`config.mk`:
```
export PLATFORM = asap7
export DESIGN_NAME = pri_encoder_pipe
export DESIGN_NICKNAME = d
export VERILOG_FILES = /design/src/rtl/pri_encoder_pipe.sv
export SDC_FILE = /design/constraint.sdc
export NUM_CORES = 1
export LEC_CHECK = 0
export CAP_MARGIN = 10
export CORE_MARGIN = 1
export CORE_UTILIZATION = 55
export CORNER = BC
export CTS_CLUSTER_SIZE = 20
export DETAILED_ROUTE_END_ITERATION = 10
export DONT_BUFFER_PORTS = 1
export PLACE_DENSITY = 0.81
export SYNTH_ARGS = -nofsm -noshare
export SYNTH_HDL_FRONTEND = slang
export SYNTH_SLANG_ARGS = --single-unit
```
`constraint.sdc`:
```
# times in ps, capacitances in fF
create_clock -name clk -period 210 [get_ports clk]
set_input_delay 31.5 -clock clk [delete_from_list [all_inputs] [get_ports clk]]
set_output_delay 31.5 -clock clk [all_outputs]
set_load 2 [all_outputs]
```
`src/rtl/pri_encoder_pipe.sv`:
```
// pri_encoder_pipe
//   Registered N-to-log2(N) encoder with valid/ready handshake on both sides.
//   The mode is chosen per beat: strict one-hot check, MSB priority or LSB
//   priority. There is one output register stage and no skid buffer. A
//   saturating counter records strict-mode violations.
//
// Parameters
//   N   input vector width (>=2, power of two)
//   W   output code width, log2(N)
//   CW  error counter width
//
// Ports
//   clk, rst_n          clock, asynchronous active-low reset
//   in_valid/in_ready   input handshake; in_ready = !out_valid || out_ready
//   in_data [N]         request vector
//   mode [2]            00 strict one-hot, 01/11 MSB priority, 10 LSB priority
//   out_valid/out_ready output handshake
//   out_code [W]        encoded index
//   out_hit             in_data had at least one bit set
//   out_err             strict-mode violation on this beat
//   clear_err           synchronous clear of err_count
//   err_count [CW]      saturating violation count
module pri_encoder_pipe #(
  parameter int N  = 8,
  parameter int W  = 3,
  parameter int CW = 8
) (
  input  logic          clk,
  input  logic          rst_n,
  input  logic          in_valid,
  output logic          in_ready,
  input  logic [N-1:0]  in_data,
  input  logic [1:0]    mode,
  output logic          out_valid,
  input  logic          out_ready,
  output logic [W-1:0]  out_code,
  output logic          out_hit,
  output logic          out_err,
  input  logic          clear_err,
  output logic [CW-1:0] err_count
);

  typedef struct packed {
    logic [W-1:0] code;
    logic         hit;
    logic         err;
  } res_t;

  localparam logic [CW-1:0] CMAX = '1;

  logic [W-1:0] msb_idx, lsb_idx;
  logic         onehot;
  logic         acc;
  res_t         nxt;

  assign in_ready = !out_valid || out_ready;
  assign acc      = in_valid && in_ready;

  // Scan upward for the MSB (last hit wins) and downward for the LSB.
  always_comb begin
    msb_idx = '0;
    lsb_idx = '0;
    for (int i = 0; i < N; i++)
      if (in_data[i]) msb_idx = W'(i);
    for (int i = N - 1; i >= 0; i--)
      if (in_data[i]) lsb_idx = W'(i);
  end

  // Exactly one bit set: non-zero and clearing the lowest set bit leaves zero.
  assign onehot = (|in_data) && ~|(in_data & (in_data - N'(1)));

  always_comb begin
    nxt.hit  = |in_data;
    nxt.err  = 1'b0;
    nxt.code = msb_idx;
    case (mode)
      2'b00: begin
        if (onehot) begin
          nxt.code = lsb_idx;
        end else begin
          // A violating beat leaves the previous code in place.
          nxt.err  = 1'b1;
          nxt.code = out_code;
        end
      end
      2'b10:   nxt.code = lsb_idx;
      default: nxt.code = msb_idx;
    endcase
  end

  always_ff @(posedge clk or negedge rst_n) begin
    if (!rst_n) begin
      out_valid <= 1'b0;
      out_code  <= '0;
      out_hit   <= 1'b0;
      out_err   <= 1'b0;
    end else if (acc) begin
      out_valid <= 1'b1;
      out_code  <= nxt.code;
      out_hit   <= nxt.hit;
      out_err   <= nxt.err;
    end else if (out_ready) begin
      // Drain: data fields keep their last values.
      out_valid <= 1'b0;
    end
  end

  // Clear wins over increment, but an erroring beat on the clear edge
  // still counts as the first new violation.
  always_ff @(posedge clk or negedge rst_n) begin
    if (!rst_n)
      err_count <= '0;
    else if (clear_err)
      err_count <= (acc && nxt.err) ? CW'(1) : '0;
    else if (acc && nxt.err && err_count != CMAX)
      err_count <= err_count + CW'(1);
  end

endmodule

```
# Word level (Yosys, flattened, before mapping)
# Cells that the tools add are included.
dict set report op_classes {
  n_addsub 2
  n_eq_ne 3
  muxes 24
  bitwise_logic 1
  n_reduce_logical 13
}
# cell count
set ops {}
lappend ops {{3-bit 2-to-1 mux} 13}
lappend ops {{8-bit 2-to-1 mux} 2}
lappend ops {{8-bit OR reduction} 2}
lappend ops {{8-bit by 1-bit adder with 8-bit output (second input constant)} 1}
lappend ops {{8-bit bitwise AND} 1}
lappend ops {{8-bit != test (second input constant)} 1}
lappend ops {{8-bit by 1-bit subtractor with 8-bit output (second input constant)} 1}
lappend ops {{1-bit 2-to-1 mux} 6}
lappend ops {{3-bit case mux with 2 select lines} 1}
lappend ops {{1-bit logical AND} 4}
lappend ops {{2-bit 2-to-1 mux} 2}
lappend ops {{2-bit nonzero test} 2}
lappend ops {{2-bit == test (second input constant)} 1}
lappend ops {{1-bit logical NOT} 2}
lappend ops {{2-bit logical NOT} 1}
lappend ops {{2-bit != test (second input constant)} 1}
lappend ops {{2-bit AND reduction} 1}
lappend ops {{1-bit logical OR} 1}
dict set report totals {
  out_inout_bits 15
  reg_bits 14
  input_bits 15
}

# Depth between registers and ports, before layout
# Gate-level depths: netlist of run 1.
dict set report depth {
  word_depth 11
  ltp_mapped 7
  ltp_nobuf 6
}

# Worst setup path before layout of run 1
# Ideal clock, no wire load.
dict set report synth_path {
  path_kind {input port to flip-flop}
  startpoint {input in_data[0]}
  endpoint {register err_count[1]}
  path_slack_ps 0.1
  n_path_buf 1
  setup_time_ps 14.8
  required_ps 195.2
  cell_stages 7
  arrival_time_ps 195.1
  path_cell_list {OR4x2 -> OR4x1 -> AO32x1 -> OA211x2 -> BUFx6f -> NAND2x1 -> AND3x2}
}
dict set report synth_between {
  elab_chain_len 10
  word_cells_on_any_way 11
  classes_between {add/sub (1); mux (2); bitwise (1); reduce/logical (7)}
}
# item line_no
set synth_rtl {}
lappend synth_rtl {{start, declared} 32} ;# input logic [N-1:0] in_data,
lappend synth_rtl {{8-bit by 1-bit subtractor with 8-bit output} 70} ;# assign onehot = (|in_data) && ~|(in_data & (in_data - N'(1)));
lappend synth_rtl {{8-bit bitwise AND} 70}
lappend synth_rtl {{8-bit OR reduction} 70}
lappend synth_rtl {{1-bit logical NOT} 70}
lappend synth_rtl {{1-bit logical AND *} 70}
lappend synth_rtl {{1-bit 2-to-1 mux *} 78} ;# if (onehot) begin
lappend synth_rtl {{1-bit 2-to-1 mux *} 76} ;# case (mode)
lappend synth_rtl {{1-bit logical AND * (2 in series)} 115} ;# else if (acc && nxt.err && err_count != CMAX)
lappend synth_rtl {{2-bit nonzero test (no line) *} n/a}
lappend synth_rtl {{end signal, assigned} 114} ;# err_count <= (acc && nxt.err) ? CW'(1) : '0;
lappend synth_rtl {{end signal, assigned} 116} ;# err_count <= err_count + CW'(1);
lappend synth_rtl {{end, declared} 40} ;# output logic [CW-1:0] err_count
# Every way passes the cells marked *; elsewhere a longest branch is shown, timed or not.
# A chain may end at the register's enable or synchronous reset.

# Final worst setup path of run 1
dict set report layout_path {
  startpoint {register err_count[0]}
  endpoint {register err_count[2]}
}
dict set report layout_between {
  elab_chain_len 3
  word_cells_on_any_way 6
  classes_between {add/sub (1); eq/ne (1); mux (2); reduce/logical (2)}
}
# item line_no
set layout_rtl {}
lappend layout_rtl {{8-bit by 1-bit adder with 8-bit output or 8-bit != test (tied branches)} {116, 115}}
lappend layout_rtl {{8-bit 2-to-1 mux or 1-bit logical AND (tied branches)} 115}
lappend layout_rtl {{8-bit 2-to-1 mux or 2-bit nonzero test (tied branches)} n/a}
# Parallel ways exist; a longest one is shown, timed or not. The select of a mux whose other input is x is not followed.

==> results.txt, run 1 <==
Status: complete, no violations
Critical Path Start Type: flip-flop
# fillers: 145
Avg Cell Area, Syn: 0.122 µm²
Die width: 7.09 µm
Final Core Density: 68.2%
CTS Buf Count: 3
Post-synthesis register bit count: 14
Ys async rst share: 100%
Placed Area: 15.9 µm²
Cell area after synthesis: 14.2 µm²
Hold crit path type: input pin to flip-flop
Slew of the pin with the lowest slew margin: 51.5 ps
FP Rows: 18
Sequential share of the synthesized area: 37.3%
Yosys cell types: 27
Initial Util: 58.4%
Routed wire length: 271 µm
Clock Power Share: 35.8%
Avg WL per Cell: 1.55 µm
Clock Sink Count: 14
Post-DRT Antenna Nets: 0
Final Max Tran Viols: 0
Core area: 24.4 µm²
Sequential share of power: 39.9%
Global route total overflow: 0
CP Data Required Time: 231 ps
CP Max Fanout: 6
Comb pwr share: 24.3%
# nets final: 155
First-pass GRT wire length: 437 µm
Synth area leader: DFFASRHQNx1
Post_cts resized: 0
Antenna diodes: 0
Synth cell count leaders: INVx1 (24), DFFASRHQNx1 (14), AO21x1 (13), NOR2x1 (8), NAND2x1 (7)
Ports: 30
Switching pwr: 0.0000682 W
Initial DRC count: 21
Routability Congestion: 0.514
Pint: 0.000140 W
PnR worst setup slack: 1.46 ps
Unrepaired setup endpoints after global routing: yes
Die H: 7.09 µm
Area share of the largest cell type after synthesis: 37.3%
Postcts setup bufs: 0
Setup WS pre-CTS: -1.37 ps
Vias in the first global route: 1066
Number of port buffers: 0
H-tree Lvls: 1
Max-Cap Viols: 0
Finished Cell Area: 16.7 µm²
Setup violators final: 0
Final Skew: 2.44 ps
Fmax: 4800 MHz
TritonCTS clock tree: built
Drt drc: 0
Relative slew slack: 83.9%
GRT Total Usage: 6.61%
Dominant synthesized flop cell: DFFASRHQNx1
Die area: 50.3 µm²
Area Overhead vs Synth: 16.9%
Count leader, synth: INVx1
Share of cells above drive strength 1: 21.6%
Router iterations before antenna repair: 2
Ys Warns: 1
Static leakage: 8.08 nW
DR vias: 1103
Via-to-Cell Ratio: 6.30
CP Capture Type: flip-flop
Final Critical Period: 209 ps
Clock Latency Late Sink: 32 ps
Synth area leaders: DFFASRHQNx1 (37%), AO21x1 (8.0%), INVx1 (7.4%)
Pwr Density: 12500 nW/µm²
Post-DP HPWL: 215 µm
Final hold slack: 0.183 ps
Switching share of power: 32.8%
Largest net degree at the start of global routing: 15
VDD IR max: 6.10 mV
Worst setup path class: flip-flop to flip-flop
Clock root buffer: BUFx2
Final hold violation count: 0
CP Data Arrival Time: 229 ps
Final worst path period share: 99.3%
Max Root-Sink Buffers: 2
Synth Instances: 117
Clock transition at path regs: 20 ps
## cells in the final DEF, fill, tap and decap left out, types with 2 or more instances in the layout
| master | n |
|---|---|
| INVx1 | 24 |
| DFFASRHQNx1 | 14 |
| TIEHIx1 | 14 |
| AO21x1 | 13 |
| NOR2x1 | 8 |
| NAND2x1 | 7 |
| BUFx2 | 6 |
| OA21x2 | 5 |
| AND3x1 | 5 |
| AOI21x1 | 5 |
| OAI21x1 | 4 |
| OR3x1 | 4 |
| AND3x2 | 4 |
| BUFx3 | 4 |
| OR2x2 | 3 |
| OR4x1 | 3 |
| AOI211x1 | 2 |
| AO32x1 | 2 |
| OA211x2 | 2 |
| AND2x2 | 2 |
## metrics by stage
step / setup TNS [ps] / cells / total power, W
detailed placement: -3.35 / 167 / 0.000133
global route: -2.33 / 175 / 0.000216
CTS: 0 / 174 / 0.000208
finish: 0 / 175 / 0.000208
global placement: 0 / 167 / 0.000132
floorplan: 0 / 130 / 0.000130
## registers in the layout (all words and copies together) (netlist names)
name,count
err_count,8
out_code,3
out_err,1
out_hit,1
out_valid,1
## final cells by class
class	count	area, µm²	share of cell area (%)
clock buffers	4	0.394	2.36
repair buffers	7	0.569	3.42
inverters	24	1.05	6.30
flip-flops and latches	14	5.31	31.9
tie cells	14	0.612	3.68
multi-input cells	76	7.67	46.1
well taps	36	1.05	6.30
## metal layers
layer	vias to the layer above	track usage, %	wire length (µm)
M1	425	-	-
M2	575	14.1	90
M4	20	3.01	36
M6	0	0	0
M3	83	13.2	125
M7	-	0	0
M5	0	2.13	18
## repair_timing
| item | in CTS | in global routing |
|---|---|---|
| endpoints found under the hold margin | 16 | 0 |
| hold buffers | 3 | 0 |
| endpoints found under the setup margin | 0 | 4 |
## critical path, stage by stage, from the launching register on
cell and delay [ps]:
DFFASRHQNx1 46, OR5x1 38, OR2x2 20, OR3x1 22, OA211x2 38, NAND2x1 11, AND3x2 21
## worst paths after layout
| kind | depth (start not counted) | from | endpoint | slack (ps) |
|---|---|---|---|---|
| min reg2reg | 1 | out_hit$_DFFE_PN0P_ | out_hit$_DFFE_PN0P_ | 39 |
| min | 2 | mode[0] | out_code[0]$_DFFE_PN0P_ | 0.2 |
| max | 6 | err_count[0]$_DFFE_PN0P_ | err_count[2]$_DFFE_PN0P_ | 1 |
| max in group asynchronous | 1 | rst_n | out_hit$_DFFE_PN0P_ | 199 |
| max reg2reg | 6 | err_count[0]$_DFFE_PN0P_ | err_count[2]$_DFFE_PN0P_ | 1 |
| min in group asynchronous | 1 | rst_n | err_count[0]$_DFFE_PN0P_ | 0.3 |
## logic make-up after synthesis
family / Yosys count / share of synthesized area, %
other: 1 / 0.307
AO/OA/AOI/OAI: 34 / 25.8
AND/OR/NAND/NOR: 41 / 27.2
buffers and inverters: 27 / 9.42
flip-flops: 14 / 37.3
## power by group through the flow
stage / Clock (W) / Combinational (W) / Sequential, W
global placement: 0 / 0.0000464 / 0.0000853
detailed placement: 0 / 0.0000472 / 0.0000854
floorplan: 0 / 0.0000445 / 0.0000853
global route: 0.0000791 / 0.0000534 / 0.0000836
CTS: 0.0000742 / 0.0000505 / 0.0000833
finish: 0.0000744 / 0.0000506 / 0.0000831
No activity file was read; power rests on OpenSTA's default activity.
==> run 2: changes to the inputs <==
- CORE_UTILIZATION: 55 -> 61
- HOLD_SLACK_MARGIN: default -> 3.0
- PLACE_DENSITY: 0.81 -> 0.84
- clock period: 210 -> 230 ps (I/O delays scaled with it)
==> run 2 against run 1 <==
Power fell by 20%. Worst setup slack gained 15 ps. Maximum frequency decreased by 2.2%. First-iteration DRC count fell by 86%. Critical path depth did not move. Count of clock-buffer cells in the layout shrank 1. Utilization increased by 4.9 points. Sequential power decreased by 8.5%. Via count shrank 6.7%. Critical path type unchanged. Critical endpoint unchanged.
==> results.txt, run 2 (synthesis results as in run 1) <==
Core area: 22.1 µm² (-9.6%)
Crit Reg-Reg Startpoint: err_count[1]$_DFFE_PN0P_
Leading registers by flop count: err_count: 8 flops, out_code: 3 flops
Die area: 46.7 µm² (-7.1%)
Final worst path period share: 92.8% (-6.6 points)
CP bufs+invs: 0 (unchanged)
# nets final: 152 (-1.9%)
CTS Hold Bufs: 3 (unchanged)
Cell family with most CP delay: simple AND/OR/NAND/NOR gates
Global route total overflow: 0 (unchanged)
CP Capture Type: flip-flop
Clock root buffer: BUFx2
Max Root-Sink Buffers: 2 (unchanged)
Avg WL per Cell: 1.47 µm (-4.9%)
Final hold violation count: 0 (unchanged)
Slew of the pin with the lowest slew margin: 52.5 ps (+1.04 ps)
Post-DRT Antenna Nets: 0 (unchanged)
Critical Path Start Type: flip-flop
Placed Area: 15.7 µm² (-1.5%)
Via-to-Cell Ratio: 6.09 (-3.4%)
Router iterations before antenna repair: 2 (unchanged)
Routed wire length: 249 µm (-8.1%)
Worst setup path class: flip-flop to flip-flop
Largest net degree at the start of global routing: 15 (unchanged)
Setup TNS: 0 ps (unchanged)
CP Data Arrival Time: 233 ps (+3 ps)
Fmax: 4690 MHz (-2.2%)
Final hold slack: 4.66 ps (+4.48 ps)
Slowest-stage cell, CP: DFFASRHQNx1
Clock Latency Late Sink: 30 ps (about the same)
Clock Sink Count: 14 (unchanged)
Initial DRC count: 3 (-86%)
VDD IR max: 5.25 mV (-14%)
Final Critical Period: 213 ps (+4.79 ps)
Post-DP HPWL: 209 µm (-2.8%)
Static leakage: 7.52 nW (-6.9%)
Die width: 6.83 µm (-3.6%)
Setup violators final: 0 (unchanged)
GRT Total Usage: 7.29% (+0.67 points)
Most common cell after layout, fill and taps aside: INVx1
TritonCTS clock tree: built
Antenna diodes: 0 (unchanged)
Post_cts resized: 0 (unchanged)
Pwr Density: 10300 nW/µm² (-18%)
Postcts setup bufs: 0 (unchanged)
CP Max Fanout: 11 (+5)
CTS Buf Count: 3 (unchanged)
Critical path origin: err_count[1]$_DFFE_PN0P_
Max reg flops: 8 (unchanged)
Largest stage delay on the critical path: 49 ps (+3 ps)
Finished Cell Area: 16.1 µm² (-3.2%)
Drt drc: 0 (unchanged)
First-pass GRT wire length: 416 µm (-4.8%)
CP Data Required Time: 249 ps (+18 ps)
Routability Congestion: 0.513 (about the same)
Final Skew: 2.02 ps (-0.412 ps)
Area Overhead vs Synth: 13.2%
Relative slew slack: 83.6% (-0.33 points)
H-tree Lvls: 1 (unchanged)
FP Rows: 17 (-1)
Hold crit path type: input pin to flip-flop
Die H: 6.83 µm (-3.6%)
Clock transition at path regs: 17 ps (-2 ps)
Share of cells above drive strength 1: 19.3% (-2.3 points)
DR vias: 1029 (-6.7%)
Final Max Tran Viols: 0 (unchanged)
Initial Util: 64.6% (+6.2 points)
Vias in the first global route: 972 (-8.8%)
Unrepaired setup endpoints after global routing: no
Hold Startpoint: mode[0]
Number of port buffers: 0 (unchanged)
# fillers: 126 (-13%)
Worst path cell trace: OR5x1 -> OR2x2 -> OR3x1 -> OA211x2 -> NAND2x1 -> AND3x2
Ports: 30 (unchanged)
Status: complete, no violations
Top reg by flops: err_count
Commonest cells after routing, fill and taps aside: INVx1 (24), DFFASRHQNx1 (14), TIEHIx1 (14)
Max-Cap Viols: 0 (unchanged)
## run 2: cell count changes in the layout (fill, tap and decap cells not counted), sizes merged
cell and delta:
OA211 -1, BUF -3
## run 2: worst paths after layout
| kind | end | slack [ps] | cells after the start |
|---|---|---|---|
| worst max-delay path | err_count[2]$_DFFE_PN0P_ | 17 | 6 |
| worst min-delay path | out_code[0]$_DFFE_PN0P_ | 5 | 2 |
| worst max register to register | err_count[2]$_DFFE_PN0P_ | 17 | 6 |
| worst min register to register | out_hit$_DFFE_PN0P_ | 39 | 1 |
| max in group asynchronous | out_code[0]$_DFFE_PN0P_ | 214 | 1 |
| min in group asynchronous | err_count[1]$_DFFE_PN0P_ | 5 | 1 |
## run 2: power by group
| part | internal (W) | switching, W |
|---|---|---|
| logic | 0.0000180 | 0.0000274 |
| clock network | 0.0000177 | 0.0000271 |
| registers | 0.0000725 | 0.00000348 |
## run 2: area by class of cell
cell class              instances  area (µm²)  area share (%)
clock buffers                   3       0.219            1.36
inverters                      24        1.05            6.51
multi-input cells              75        7.55            46.8
flip-flops and latches         14        5.31            32.9
well taps                      34       0.991            6.15
tie cells                      14       0.612            3.80
repair buffers                  5       0.394            2.44
## run 2: per-stage QoR
stage          power, W  util [%]  instances  worst slack (ps)
2_1_floorplan  0.000119         -        130              17.1
3_3_place_gp   0.000120      71.1        163              20.3
3_5_place_dp   0.000121      71.1        163              17.6
6_report       0.000166      73.1        169              16.7
5_1_grt        0.000173      73.1        169              12.4
4_1_cts        0.000167      73.1        169              18.0
## run 2: metal layers
metal / wire length, µm / up-vias / track usage (%) / part of all wire (%)
M6: 0 / 0 / 0 / 0
M2: 80 / 523 / 15.7 / 32
M7: 0 / - / 0 / 0
M4: 37 / 19 / 4.48 / 15
M1: - / 415 / - / -
M3: 113 / 72 / 13.3 / 45
M5: 18 / 0 / 2.63 / 7.2
## run 2: worst reg2reg max path, delay by kind of cell, from the launching register on
kind	cells	stage delay, ps
AOI/OAI and AO/OA	1	39
DFF	1	49
and+or+nand+nor	5	114
==> run 3: changes to the inputs <==
- ABC_AREA: default -> 1
- CORE_UTILIZATION: 61 -> 62
- PLACE_DENSITY: 0.84 -> 0.85
- SETUP_SLACK_MARGIN: default -> 50.0
==> run 3 against run 2 <==
Synthesized area up 27%. Maximum frequency up 9.8%. Utilization up 3.5 points. First-iteration DRC count rose to 5.3 times the previous value. Non-clock buffer count up 7. Critical path depth up 3. Largest power group unchanged. Count of clock-buffer cells in the layout unchanged. Worst setup slack better by 19 ps. Clock power down 2%. Sequential power up 2%. Highest routed layer unchanged.
==> results.txt, run 3 <==
Clock transition at path regs: 18 ps (about the same)
Synth area leaders: DFFASRHQNx1 (29%), NAND2x1 (8.7%), OAI21x1 (8.4%)
Clock root buffer: BUFx2
Router iterations before antenna repair: 4 (+2)
Pwr Density: 9160 nW/µm² (-11%)
Core area: 27.4 µm² (+24%)
Crit Reg-Reg Startpoint: err_count[0]$_DFFE_PN0P_
Synth area leader: DFFASRHQNx1
Reg2Reg Depth: 9 (+3)
Global route total overflow: 0 (unchanged)
H-tree Lvls: 1 (unchanged)
Initial DRC count: 16 (+13)
CP bufs+invs: 1 (+1)
Total power: 0.000192 W (+16%)
Setup violators final: 0 (unchanged)
Max reg flops: 8 (unchanged)
VDD IR max: 5.94 mV (+13%)
Worst path cell trace: NOR2x1 -> AND2x4 -> NAND3x2 -> INVx2 -> NAND3x1 -> NOR2x1 -> NOR3x2 -> OAI21x1 -> NAND2x1
Die area: 54.8 µm² (+18%)
DR vias: 1281 (+24%)
Final worst path period share: 84.5% (-8.3 points)
Largest stage delay on the critical path: 46 ps (-3 ps)
Number of port buffers: 0 (unchanged)
Largest net degree at the start of global routing: 15 (unchanged)
Hold Crit Depth: 2 (unchanged)
Area Overhead vs Synth: 15.8%
Hold Startpoint: clear_err
Final hold violation count: 0 (unchanged)
Static leakage: 10.5 nW (+39%)
Clock Sink Count: 14 (unchanged)
Clock Latency Late Sink: 30 ps (about the same)
Hold-critical path endpoint: err_count[2]$_DFFE_PN0P_
Avg WL per Cell: 1.39 µm (-5.7%)
Final Skew: 2.57 ps (+0.544 ps)
Post-DRT Antenna Nets: 0 (unchanged)
Setup TNS: 0 ps (unchanged)
Final Critical Period: 194 ps (-19.0 ps)
Final Max Tran Viols: 0 (unchanged)
Drt drc: 0 (unchanged)
Top reg by flops: err_count
Unrepaired setup endpoints after global routing: yes
Area share of the largest cell type after synthesis: 29.3% (-8.0 points)
Hold crit path type: input pin to flip-flop
Fmax: 5150 MHz (+9.8%)
CTS Buf Count: 3 (unchanged)
CP Data Arrival Time: 212 ps (-21 ps)
CP Capture Type: flip-flop
Initial Util: 66.1% (+1.5 points)
Antenna diodes: 0 (unchanged)
Cell family with most CP delay: simple AND/OR/NAND/NOR gates
Dominant synthesized flop cell: DFFASRHQNx1
Cell area after synthesis: 18.1 µm² (+27%)
Synth cell count leaders: INVx1 (31), NAND2x1 (18), AO21x1 (14), DFFASRHQNx1 (14), OAI21x1 (13)
Slowest-stage cell, CP: DFFASRHQNx1
CP Data Required Time: 247 ps (-2 ps)
# nets final: 197 (+30%)
Count leader, synth: INVx1
Post-synthesis register bit count: 14 (unchanged)
Share of cells above drive strength 1: 25.6% (+6.3 points)
Avg Cell Area, Syn: 0.118 µm² (-3.3%)
Sequential share of the synthesized area: 29.3% (-8.0 points)
Max Root-Sink Buffers: 2 (unchanged)
Status: complete, no violations
Die width: 7.41 µm (+8.4%)
Worst setup path class: flip-flop to flip-flop
Vias in the first global route: 1238 (+27%)
Worst R2R End: err_count[2]$_DFFE_PN0P_
Commonest cells after routing, fill and taps aside: INVx1 (29), NAND2x1 (18), AO21x1 (14), DFFASRHQNx1 (14), TIEHIx1 (14)
Slew of the pin with the lowest slew margin: 72.1 ps (+19.6 ps)
CP Max Fanout: 7 (-4)
Yosys cell types: 23 (-15%)
Flop2flop setup slack: 36 ps (+19 ps)
FP Rows: 19 (+2)
Ys Warns: 1 (unchanged)
GRT Total Usage: 7.33% (+0.036 points)
Die H: 7.41 µm (+8.4%)
Most common cell after layout, fill and taps aside: INVx1
Post-DP HPWL: 248 µm (+18%)
Max-Cap Viols: 0 (unchanged)
Critical Path Start Type: flip-flop
Via-to-Cell Ratio: 5.88 (-3.5%)
Synth Instances: 154 (+32%)
Relative slew slack: 77.5% (-6.1 points)
Routed wire length: 303 µm (+22%)
First-pass GRT wire length: 505 µm (+21%)
Ports: 30 (unchanged)
Ys async rst share: 100% (unchanged)
Routability Congestion: 0.470 (-8.4%)
Leading registers by flop count: err_count: 8 flops, out_code: 3 flops
CP dominant cell by count: NOR2x1
TritonCTS clock tree: built
==> run 3: cell count changes in the layout (fill, tap and decap cells not counted), moves of 5 or more <==
| cell | previous run | this run |
|---|---|---|
| NAND2x1 | 7 | 18 |
| BUFx3 | 2 | 7 |
| NAND3x1 | 0 | 8 |
| INVx1 | 24 | 29 |
| OAI21x1 | 4 | 13 |
| INVx2 | 0 | 9 |
==> run 3: stage by stage <==
stage          std cells  setup slack (ps)  util (%)  hold WS (ps)  instance area (µm²)
4_1_cts              215              36.4      75.6          3.18                 20.7
3_5_place_dp         205              25.9      72.7          17.9                 19.9
6_report             218              35.7      76.6          4.76                 21.0
5_1_grt              218              27.8      76.6          3.57                 21.0
2_1_floorplan        167              30.0         -          17.6                 18.9
3_3_place_gp         205              28.7      72.7          17.9                 19.9
==> run 3: kinds of logic (layout without fill, tap and decap cells) <==
logic type / after synthesis / count (layout) / share of synthesized area [%]
and+or+nand+nor: 58 / 58 / 36.0
other: 1 / 14 / 0.241
DFF: 14 / 14 / 29.3
AOI/OAI and AO/OA: 41 / 41 / 23.6
buffers and inverters: 40 / 53 / 10.9
==> run 3: repair_timing <==
action	4_1_cts	5_1_grt
gates resized for setup	1	1
setup endpoints to repair	11	8
hold buffers	4	1
setup buffers	3	2
pin swaps	10	4
hold endpoints to repair	18	1
==> run 3: worst max-delay path by stage <==
stage	startpoint	endpoint	slack (ps)	depth (start not counted)
detailed placement	err_count[1]$_DFFE_PN0P_	err_count[2]$_DFFE_PN0P_	26	9
CTS	err_count[2]$_DFFE_PN0P_	err_count[0]$_DFFE_PN0P_	36	9
floorplan	err_count[0]$_DFFE_PN0P_	err_count[0]$_DFFE_PN0P_	30	9
global route	err_count[1]$_DFFE_PN0P_	err_count[2]$_DFFE_PN0P_	28	9
global placement	err_count[1]$_DFFE_PN0P_	err_count[6]$_DFFE_PN0P_	29	9
finish	err_count[0]$_DFFE_PN0P_	err_count[2]$_DFFE_PN0P_	36	9
==> run 3: power breakdown <==
part / leakage (nW) / internal (W) / switching (W) / total [W]
sequential: 1.52 / 0.0000731 / 0.00000469 / 0.0000778
combinational: 8.83 / 0.0000268 / 0.0000437 / 0.0000705
clock: 0.130 / 0.0000177 / 0.0000263 / 0.0000440
total: 10.5 / 0.000118 / 0.0000746 / 0.000192
==> run 3: worst reg2reg max path: cells and delay by family (launching register included) <==
| family | cells | stage delay, ps |
|---|---|---|
| and+or+nand+nor | 7 | 115 |
| DFF | 1 | 46 |
| AOI/OAI and AO/OA | 1 | 12 |
| buffers and inverters | 1 | 9 |
==> run 3: per-layer routing <==
metal	up-vias	GRT usage [%]	wire length (µm)	share of wire (%)
M4	21	3.03	33	11
M5	0	2.12	22	7.3
M6	0	0	0	0
M3	77	15.0	144	48
M1	517	-	-	-
M7	-	0	0	0
M2	666	15.7	103	34
==> run 3: area by class of cell <==
type	count	area, µm²
Timing Repair Buffer	12	0.977
Fill cell	138	6.43
Tie cell	14	0.612
Sequential cell	14	5.31
Inverter	38	1.79
Clock buffer	3	0.219
Tap cell	38	1.11
Multi-Input combinational cell	99	11.0
